File: src/rtl/alu_cmd_sequencer.sv
// Command sequencer for the 16-bit ALU: queues operations, drives the ALU,
// waits a settle time, captures the result and owns the accumulator.
module alu_cmd_sequencer #(
   parameter int DEPTH         = 4,
   parameter int SETTLE_CYCLES = 1
) (
   input  logic                       clock,
   input  logic                       reset,
   input  logic                       cmd_valid,
   output logic                       cmd_ready,
   input  logic [5:0]                 cmd_opcode,
   input  logic [15:0]                cmd_a,
   input  logic [15:0]                cmd_b,
   output logic [5:0]                 alu_opcode,
   output logic [15:0]                alu_a,
   output logic [15:0]                alu_b,
   output logic [15:0]                alu_acc,
   input  logic [31:0]                alu_out,
   input  logic                       alu_clear,
   output logic                       res_valid,
   input  logic                       res_ready,
   output logic [31:0]                res_data,
   output logic                       res_err,
   output logic                       res_wide,
   output logic [15:0]                acc,
   output logic                       busy,
   output logic [$clog2(DEPTH+1)-1:0] cmd_count
);

   localparam int AW   = $clog2(DEPTH);
   localparam int CNTW = $clog2(DEPTH + 1);
   localparam int SW   = (SETTLE_CYCLES > 1) ? $clog2(SETTLE_CYCLES) : 1;
   localparam logic [CNTW-1:0] FULL_CNT    = CNTW'(DEPTH);
   localparam logic [SW-1:0]   SETTLE_LAST = SW'(SETTLE_CYCLES - 1);

   typedef enum logic [1:0] {IDLE, ISSUE, RESP} state_t;

   state_t          state, state_nxt;
   logic [37:0]     mem [DEPTH];
   logic [AW-1:0]   wr_ptr, rd_ptr;
   logic [37:0]     head;
   logic [SW-1:0]   settle_cnt;
   logic            push, pop, capture, head_legal;

   assign cmd_ready  = (cmd_count != FULL_CNT);
   assign push       = cmd_valid && cmd_ready;
   assign pop        = (state == IDLE) && (cmd_count != '0);
   assign head       = mem[rd_ptr];
   assign head_legal = (head[37:32] <= 6'd24);
   assign capture    = (state == ISSUE) && (settle_cnt == SETTLE_LAST);
   assign alu_acc    = acc;
   assign busy       = (state != IDLE) || (cmd_count != '0);

   // Storage is not reset; occupancy alone decides which entries are live.
   always_ff @(posedge clock) begin
      if (push)
         mem[wr_ptr] <= {cmd_opcode, cmd_a, cmd_b};
   end

   always_ff @(posedge clock or posedge reset) begin
      if (reset) begin
         wr_ptr    <= '0;
         rd_ptr    <= '0;
         cmd_count <= '0;
      end else begin
         if (push) wr_ptr <= wr_ptr + 1'b1;
         if (pop)  rd_ptr <= rd_ptr + 1'b1;
         case ({push, pop})
            2'b10:   cmd_count <= cmd_count + 1'b1;
            2'b01:   cmd_count <= cmd_count - 1'b1;
            default: cmd_count <= cmd_count;
         endcase
      end
   end

   always_ff @(posedge clock or posedge reset) begin
      if (reset) state <= IDLE;
      else       state <= state_nxt;
   end

   always_comb begin
      state_nxt = state;
      case (state)
         IDLE:    if (pop) state_nxt = head_legal ? ISSUE : RESP;
         ISSUE:   if (capture) state_nxt = RESP;
         RESP:    if (res_valid && res_ready) state_nxt = IDLE;
         default: state_nxt = IDLE;
      endcase
   end

   always_ff @(posedge clock or posedge reset) begin
      if (reset) begin
         alu_opcode <= '0;
         alu_a      <= '0;
         alu_b      <= '0;
         acc        <= '0;
         settle_cnt <= '0;
         res_valid  <= 1'b0;
         res_data   <= '0;
         res_err    <= 1'b0;
         res_wide   <= 1'b0;
      end else begin
         if (pop) begin
            if (head_legal) begin
               alu_opcode <= head[37:32];
               alu_a      <= head[31:16];
               alu_b      <= head[15:0];
               settle_cnt <= '0;
            end else begin
               // Illegal opcodes never reach the ALU; answer immediately.
               res_data  <= '0;
               res_err   <= 1'b1;
               res_wide  <= 1'b0;
               res_valid <= 1'b1;
            end
         end
         if (state == ISSUE)
            settle_cnt <= settle_cnt + 1'b1;
         if (capture) begin
            res_data  <= alu_out;
            res_err   <= 1'b0;
            res_wide  <= |alu_out[31:16];
            res_valid <= 1'b1;
            acc       <= alu_clear ? '0 : alu_out[15:0];
         end
         if (state == RESP && res_valid && res_ready)
            res_valid <= 1'b0;
      end
   end

endmodule

File: config.mk
export PLATFORM = ihp-sg13g2
export DESIGN_NAME = alu_cmd_sequencer
export DESIGN_NICKNAME = d
export VERILOG_FILES = /design/src/rtl/alu_cmd_sequencer.sv
export SDC_FILE = /design/constraint.sdc
export NUM_CORES = 1
export LEC_CHECK = 0
export ABC_AREA = 1
export BUFFER_PORTS_ARGS = -buffer_cell sg13g2_buf_2
export CAP_MARGIN = 20
export CORE_ASPECT_RATIO = 0.9
export CORE_MARGIN = 24
export CORE_UTILIZATION = 45
export DETAILED_ROUTE_END_ITERATION = 8
export PLACE_DENSITY_LB_ADDON = 0.08
export SETUP_SLACK_MARGIN = 0.1
export SLEW_MARGIN = 30
export SYNTH_ARGS = -nofsm -noshare
export SYNTH_HDL_FRONTEND = slang
export SYNTH_SLANG_ARGS = --single-unit
File: constraint.sdc
create_clock -name clock -period 5.1 [get_ports clock]
set_input_delay 0.255 -clock clock [delete_from_list [all_inputs] [get_ports clock]]
set_output_delay 0.255 -clock clock [all_outputs]
set_load 0.02 [all_outputs]
# Word level (Yosys, flattened, before mapping)
# Memory sizes are Yosys's and may differ from the RTL's.
# Index checks and enable logic that the tools add are counted.
# classes
addsub	5
magnitude_cmp	1
n_eq_ne	10
muxes	23
n_bitwise	1
reduce_logical	21
# op_table
op	n
32-bit two-way mux	3
16-bit two-way mux	1
16-bit OR reduction	1
1-bit two-way mux	13
2-bit nonzero test	5
2-bit two-way mux	4
2-bit != test, second input constant	4
2-bit AND reduction	4
6-bit by 5-bit <= comparator with 1-bit output, second input constant	1
1-bit logical AND	6
2-bit case mux with 3 select lines	1
3-bit case mux with 2 select lines	1
3-bit nonzero test	2
2-bit by 1-bit adder with 2-bit output, second input constant	2
2-bit by 1-bit equality test with 1-bit output, second input constant	2
2-bit equality test, second input constant	2
3-bit by 1-bit adder with 3-bit output, second input constant	1
3-bit by 2-bit != test with 1-bit output, second input constant	1
3-bit != test, second input constant	1
3-bit AND reduction	1
3-bit by 1-bit subtractor with 3-bit output, second input constant	1
2-bit logical NOT	1
1-bit adder, second input constant	1
1-bit logical OR	1
1-bit inverter	1
# totals
regBits	99
ramBits	152
in_bits	75
output_inout_bits	110
elab_cells	75
memories	1
# mem_list
name	depth	word_bits	rd	rd_ports_with_merged_regs	wr	line	source
mem	4	38	1	0	1	39	logic [37:0] mem [DEPTH];

# Depth between registers and ports, before layout
# Gate-level depths: netlist of run 1.
# An unclocked memory read counts as a cell.
# depth
word_depth	6
depth_mapped	14
depth_no_buf	11

# Worst setup path after synthesis of run 1
# No wires, ideal clock.
# synth_path
kind	flip-flop to flip-flop
from	register rd_ptr[0]
to	register alu_opcode[1]
setup_ns	0.122
t_arrival_ns	1.054
required_ns	4.978
path_slack_ns	3.925
path_stages_with_launch	15
path_buffers	5
synth_period_minus_slack_ns	1.175
cell_sequence	dfrbpq_1 -> buf_16 -> inv_8 -> buf_16 -> nand2_2 -> nand3_1 -> nand2_2 -> nand3_1 -> nand2_1 -> nand2_2 -> nor2_2 -> buf_8 -> buf_16 -> buf_16 -> a21oi_2
# synth_between
elab_chain_cells	3
# synth_lines
item	line	source
start, declared	40	logic [AW-1:0] wr_ptr, rd_ptr;
start signal, assigned	67	if (pop) rd_ptr <= rd_ptr + 1'b1;
memory 4 x 38 bit (*)	-	
6-bit by 5-bit <= comparator with 1-bit output	49	assign head_legal = (head[37:32] <= 6'd24);
2-bit AND reduction (no line)	-	
end signal, assigned	105	alu_opcode <= head[37:32];
end, declared	14	output logic [5:0] alu_opcode,
# Mark *: on every way between the ends. The rest lies on a longest branch, timed or not.
# A chain may end at the register's enable or synchronous reset.

# Worst setup path in the final report of run 1
# layout_path
from	register rd_ptr[0]
to	register alu_b[14]
# layout_between
elab_chain_cells	3
# layout_lines
item	line	source
memory 4 x 38 bit (*)	-	
6-bit by 5-bit <= comparator with 1-bit output	49	
2-bit AND reduction (no line)	-	
end signal, assigned	107	alu_b <= head[15:0];
end, declared	16	output logic [15:0] alu_b,
# Marked as above.

==> qor.yml, run 1 <==
worst_setup_path:
  crit_buf_inv: 7
  r2r-end: "alu_b[14]$_DFFE_PP0P_"
  startpoint_type: "register"
  r2r_setup_slack_ps: 2740
  r2r-start: "rd_ptr[0]$_DFFE_PP0P_"
  required_ps: 5260
  reg2reg_depth: 16
  crit_family: "buffers and inverters"
  worstSetupEndpointType: "register"
  critical_path.max_fanout: 8
  cp_common_cell: "buf_1"
  crit_type: "register to register"
  crit_slowest_cell: "dfrbpq_1"
  crit_chain: "buf_1 > buf_1 > buf_1 > nand2_1 > nand3_1 > nand2_1 > nand3_1 > nand2_1 > nand2_2 > nor2_2 > buf_1 > buf_1 > buf_1 > buf_1 > nand2_1 > o21ai_1"
  critPathArrivalTime_ps: 2520
  slowest_delay_ps: 260
floorplan:
  die_h_microns: 252
  core_area_sq_um: 45300
  design.portCount: 185
  start_util_pct: 45.8
  dieWidth_microns: 274
  die_area_sq_um: 69000
  rows: 53
  num_tap_cells: 0
synth:
  synth_top_area_share_pct: 59.3
  syn_area_sq_um: 20700
  synth_top_flop_cell: "dfrbpq_1"
  synth_cell_type_count: 26
  synth_seq_cells: 251
  synth-warning-count: 1
  postSynthAreaPerCell_sq_um: 16.8
  syn_inst: 1233
  synth.area.top_cells: "dfrbpq_1 59%, o21ai_1 13%, nand2_1 10%, inv_1 3.1%, nand3_1 2.0%"
  yosysTopAreaCell: "dfrbpq_1"
  synth-seq-area-share_pct: 59.3
timing:
  finalWorstSetupSlack_ps: 2740
  timing.final.crit_period_ps: 2360
  grt_setup_unrepaired: "no"
  relSlewSlack_pct: 77.4
  slew_viol_final: 0
  drv_fanout: 0
  fin_crit_sh_pct: 46.3
  worst_slew_pin_slew_ps: 568
  hold_slack_ps: 143
  hold_violations: 0
  fin_tns_setup_ps: 0
  setup_violations: 0
  fin_skew_ps: 5.16
  fmax_ghz: 0.424
cts:
  htreeDepth: 3
  cts_made_buffers: 41
  clk_pin_slew_ps: 30
  clkLatencyLatePin_ps: 290
  cts_hold_buffers: 0
  numClockSinks: 251
  root_buffer: "buf_8"
  cts_setup_buffers: 0
  cts_tree: "done"
  post_cts_resized: 0
  clockBufferDepth: 3
route:
  ant_nets: 0
  firstDrtPassIters: 4
  drtIter0Drc: 355
  vias: 8901
  drc_errors: 0
  metal3WireLength_mm: 18.8
  finalWirelength_mm: 39.5
  metal4_length_microns: 189
  vias_per_cell: 5.46
  drt-metal2-wl_mm: 20.5
  wl_per_cell_microns: 24.2
min_path:
  min_from: "alu_out[16]"
  whs_path_depth: 3
  hold_path_end: "res_data[16]$_DFFE_PP0P_"
  min_path_type: "input pin to register"
final_layout:
  final_common_cell: "o21ai_1"
  drive_above_1_share_pct: 15.1
  fin_nets: 1707
  final_cell_mix: "307 x o21ai_1, 288 x nand2_1, 251 x dfrbpq_1, 184 x buf_2, 152 x tiehi"
  area_growth_pct: 19.3
  design_area_sq_um: 24700
  stdcell_count: 1631
  fin_util_pct: 54.6
  diodes: 0
global_routing:
  first_global_vias: 9500
  grt_max_degree: 9
  grt_pass1_wl_mm: 61.9
  antenna_found_initial: 0
  overflow: 0
  grtUsageTotal_pct: 7.46
placement:
  io_buffer_count: 184
  placedInstanceArea_sq_um: 23000
  place_inst: 1589
  dpl.hpwl_mm: 31.0
  dp_slack_ps: 2690
  routabilityCongestion: 0.598
job:
  drv_cap: 0
pwr:
  total_power_mw: 8.07
  peakVddDrop_uv: 9180
  pwr_density_cell_nw_per_um2: 326
  power_leakage_nw: 1410
status:
  status: "completed"
[power breakdown]
part	switching (mW)	internal (mW)
clock	0.566	1.07
sequential	0.311	3.94
combinational	1.41	0.770
total	2.29	5.77
[worst max-delay path by stage]
stage / start / end / slack (ps) / depth (start not counted)
after detailed placement: rd_ptr[0]$_DFFE_PP0P_ / alu_b[10]$_DFFE_PP0P_ / 2690 / 16
after CTS: rd_ptr[0]$_DFFE_PP0P_ / alu_b[14]$_DFFE_PP0P_ / 2700 / 16
after global placement: rd_ptr[0]$_DFFE_PP0P_ / alu_b[11]$_DFFE_PP0P_ / 2800 / 16
final: rd_ptr[0]$_DFFE_PP0P_ / alu_b[14]$_DFFE_PP0P_ / 2740 / 16
after global routing: rd_ptr[0]$_DFFE_PP0P_ / alu_b[14]$_DFFE_PP0P_ / 2410 / 16
after floorplan: reset / acc[0]$_DFFE_PP0P_ / 2930 / 1
[kinds of logic after synthesis]
| group | Yosys count | share of synthesized area [%] |
|---|---|---|
| buf+inv | 221 | 9.80 |
| flops | 251 | 59.3 |
| xor+xnor | 6 | 0.420 |
| other cells | 1 | 0.0350 |
| simple gates | 401 | 14.8 |
| compound gates | 353 | 15.6 |
[flip-flops by register name, indices dropped and copies added (netlist names)]
name / flops
cmd_count: 3
state: 2
wr_ptr: 2
res_err: 1
mem: 152
alu_opcode: 6
res_valid: 1
res_wide: 1
settle_cnt: 1
alu_a: 16
alu_b: 16
acc: 16
res_data: 32
rd_ptr: 2
[worst min-delay path: cells and delay by family]
kind                   cells  cell delay [ps]
buffers and inverters      1               60
and+or+nand+nor            2               80
[cell type report]
type	instances	area, sq um
timing repair buffer	305	2550
tie	152	1100
sequential	251	12300
clock buffer	42	1710
fill	2583	20600
inverter	121	677
multi-input combinational	760	6390
[synth_stat cells (5+ instances only)]
| cell type | n |
|---|---|
| a21oi_1 | 40 |
| a21oi_2 | 5 |
| buf_1 | 46 |
| buf_16 | 7 |
| buf_2 | 18 |
| buf_4 | 16 |
| buf_8 | 13 |
| dfrbpq_1 | 251 |
| inv_1 | 119 |
| nand2_1 | 288 |
| nand2_2 | 11 |
| nand3_1 | 45 |
| nor2_1 | 43 |
| o21ai_1 | 307 |
| xnor2_1 | 5 |
[layer usage]
metal | vias up | share of wire [%] | GRT usage [%]
Metal1 | 4818 | - | -
Metal2 | 4040 | 52 | 17.3
Metal3 | 43 | 48 | 13.0
Metal5 | - | 0 | 0
Metal4 | 0 | 0.48 | 0
Note: power is estimated with default switching activity, not from simulation.
==> run 2, diff against run 1 <==
==> constraint.sdc (replaced) <==
create_clock -name clock -period 1.9 [get_ports clock]
set_input_delay 0.095 -clock clock [delete_from_list [all_inputs] [get_ports clock]]
set_output_delay 0.095 -clock clock [all_outputs]
set_load 0.02 [all_outputs]
==> run 2 against run 1 <==
  * Total power increased to 2.7 times the previous value
  * Flip-flop and latch count is the same
  * Sequential share of layout area is 1.5 points lower
  * Clock-buffer cell count unchanged
  * Register-to-register slack lost 2400 ps
  * Non-clock buffer count grew 55
  * First-iteration DRC count fell by 8.7%
==> qor.yml, run 2 (synthesis results as in run 1) <==
status:
  status: "completed"
worst_setup_path:
  critPathArrivalTime_ps: 1720
  critical_path.max_fanout: 8
  r2r-start: "rd_ptr[0]$_DFFE_PP0P_"
  r2r-end: "alu_opcode[2]$_DFFE_PP0P_"
  worstSetupEndpointType: "register"
  reg2reg_depth: 12
  startpoint_type: "register"
  crit_type: "register to register"
  required_ps: 2070
  r2r_setup_slack_ps: 350
final_layout:
  fin_nets: 1762
  largest_reg_flops: 152
  final_common_cell: "o21ai_1"
  final_cell_mix: "307 x o21ai_1, 288 x nand2_1, 251 x dfrbpq_1, 198 x buf_2, 152 x tiehi"
  fillers: 2562
  top_regs: "mem: 152 flops, res_data: 32 flops"
  top_register: "mem"
  diodes: 0
  drive_above_1_share_pct: 15.8
  stdcell_count: 1686
  multiInputGateArea_sq_um: 6390
  regArea_sq_um: 12300
  area_growth_pct: 23.0
pwr:
  p_switching_mw: 6.20
  pwr_density_cell_nw_per_um2: 858
  seqPwrFrac_pct: 52.2
  clkPwrFrac_pct: 20.0
  power.internal_mw: 15.7
  power_leakage_nw: 1370
  switching_share_pct: 28.4
  peakVddDrop_uv: 14900
  power_frac_comb_pct: 27.7
global_routing:
  grtUsageTotal_pct: 7.60
  first_global_vias: 9573
  grt_max_degree: 9
  antenna_found_initial: 0
  grt_pass1_wl_mm: 62.4
  overflow: 0
min_path:
  whs_path_depth: 3
  min_path_type: "input pin to register"
  min_from: "alu_out[10]"
  hold_path_end: "res_data[10]$_DFFE_PP0P_"
placement:
  dp_slack_ps: 258
  place_inst: 1612
  routabilityCongestion: 0.602
  io_buffer_count: 184
  dpl.hpwl_mm: 31.0
timing:
  hold_violations: 0
  finalWorstSetupSlack_ps: 345
  grt_setup_unrepaired: "no"
  fin_tns_setup_ps: 0
  fin_crit_sh_pct: 81.8
  hold_slack_ps: 21.4
  setup_violations: 0
  timing.final.crit_period_ps: 1550
  worst_slew_pin_slew_ps: 252
  fin_skew_ps: 8.10
  drv_fanout: 0
  slew_viol_final: 0
  fmax_ghz: 0.643
  relSlewSlack_pct: 89.9
floorplan:
  die_area_sq_um: 69000
  rows: 53
  die_h_microns: 252
  core_area_sq_um: 45300
  dieWidth_microns: 274
  start_util_pct: 45.8
  design.portCount: 185
  num_tap_cells: 0
cts:
  clockBufferDepth: 3
  cts_setup_buffers: 0
  cts_tree: "done"
  root_buffer: "buf_8"
  htreeDepth: 3
  cts_made_buffers: 41
  numClockSinks: 251
  clk_pin_slew_ps: 30
  clkLatencyLatePin_ps: 290
route:
  vias: 9063
  ant_nets: 0
  firstDrtPassIters: 4
  drtIter0Drc: 324
  vias_per_cell: 5.38
  finalWirelength_mm: 40.2
  drc_errors: 0
  wl_per_cell_microns: 23.8
job:
  drv_cap: 0
## run 2: cell count changes in the layout (fill, tap and decap cells not counted)
cell and change:
buf_2 +14, buf_4 +2, buf_8 +2, inv_1 -1, dlygate4sd3_1 +32, inv_2 +1, buf_1 +5
## run 2: final cells by class
type                    instances  share of cell area [%]
inverters                     121                    2.66
flip-flops and latches        251                    48.2
multi-input cells             760                    25.1
tie cells                     152                    4.33
repair buffers                360                    13.0
clock buffers                  42                    6.71
## run 2: per-stage QoR
| stage | util [%] | total power [mW] | cell area, sq um |
|---|---|---|---|
| floorplan | - | 16.0 | 21800 |
| global placement | 51.3 | 17.5 | 23300 |
| detailed placement | 51.3 | 17.6 | 23300 |
| CTS | 56.3 | 22.0 | 25500 |
| global route | 56.3 | 23.1 | 25500 |
| finish | 56.3 | 21.9 | 25500 |
## run 2: how the worst max path moves through the flow
stage | slack, ps | from | endpoint | cells after the start
CTS | 250 | rd_ptr[0]$_DFFE_PP0P_ | alu_b[2]$_DFFE_PP0P_ | 12
finish | 350 | rd_ptr[0]$_DFFE_PP0P_ | alu_opcode[2]$_DFFE_PP0P_ | 12
detailed placement | 260 | rd_ptr[0]$_DFFE_PP0P_ | alu_b[13]$_DFFE_PP0P_ | 12
floorplan | 720 | rd_ptr[0]$_DFFE_PP0P_ | alu_opcode[1]$_DFFE_PP0P_ | 14
global placement | 300 | rd_ptr[0]$_DFFE_PP0P_ | alu_b[13]$_DFFE_PP0P_ | 12
global route | 150 | rd_ptr[0]$_DFFE_PP0P_ | res_data[4]$_DFFE_PP0P_ | 12
## run 2: what timing repair did
action,4_1_cts,5_1_grt
hold buffers,32,0
resized for setup,0,2
endpoints found under the setup margin,0,8
hold endpoints to repair,44,0
## run 2: per-layer routing
metal	vias up	wire length, microns	GRT usage, %
Metal1	4933	-	-
Metal2	4055	20800	17.8
Metal3	70	19000	13.1
Metal4	5	366	0
Metal5	-	10	0
## run 2: power groups by stage
stage	Sequential (mW)	Combinational, mW	Clock [mW]
floorplan	11.7	4.32	0
global placement	11.5	6.01	0
detailed placement	11.5	6.09	0
CTS	11.4	6.15	4.43
global route	11.6	6.89	4.63
finish	11.4	6.07	4.38
## run 2: worst max-delay path, stage by stage (launching register included)
cell and delay (ps):
dfrbpq_1 260, buf_1 160, nand2_1 50, nand3_1 100
nand2_2 60, nand3_1 90, nand2_1 60, nand2_2 70
nor2_2 100, buf_8 130, buf_1 190, nor2_1 90
a21oi_2 70
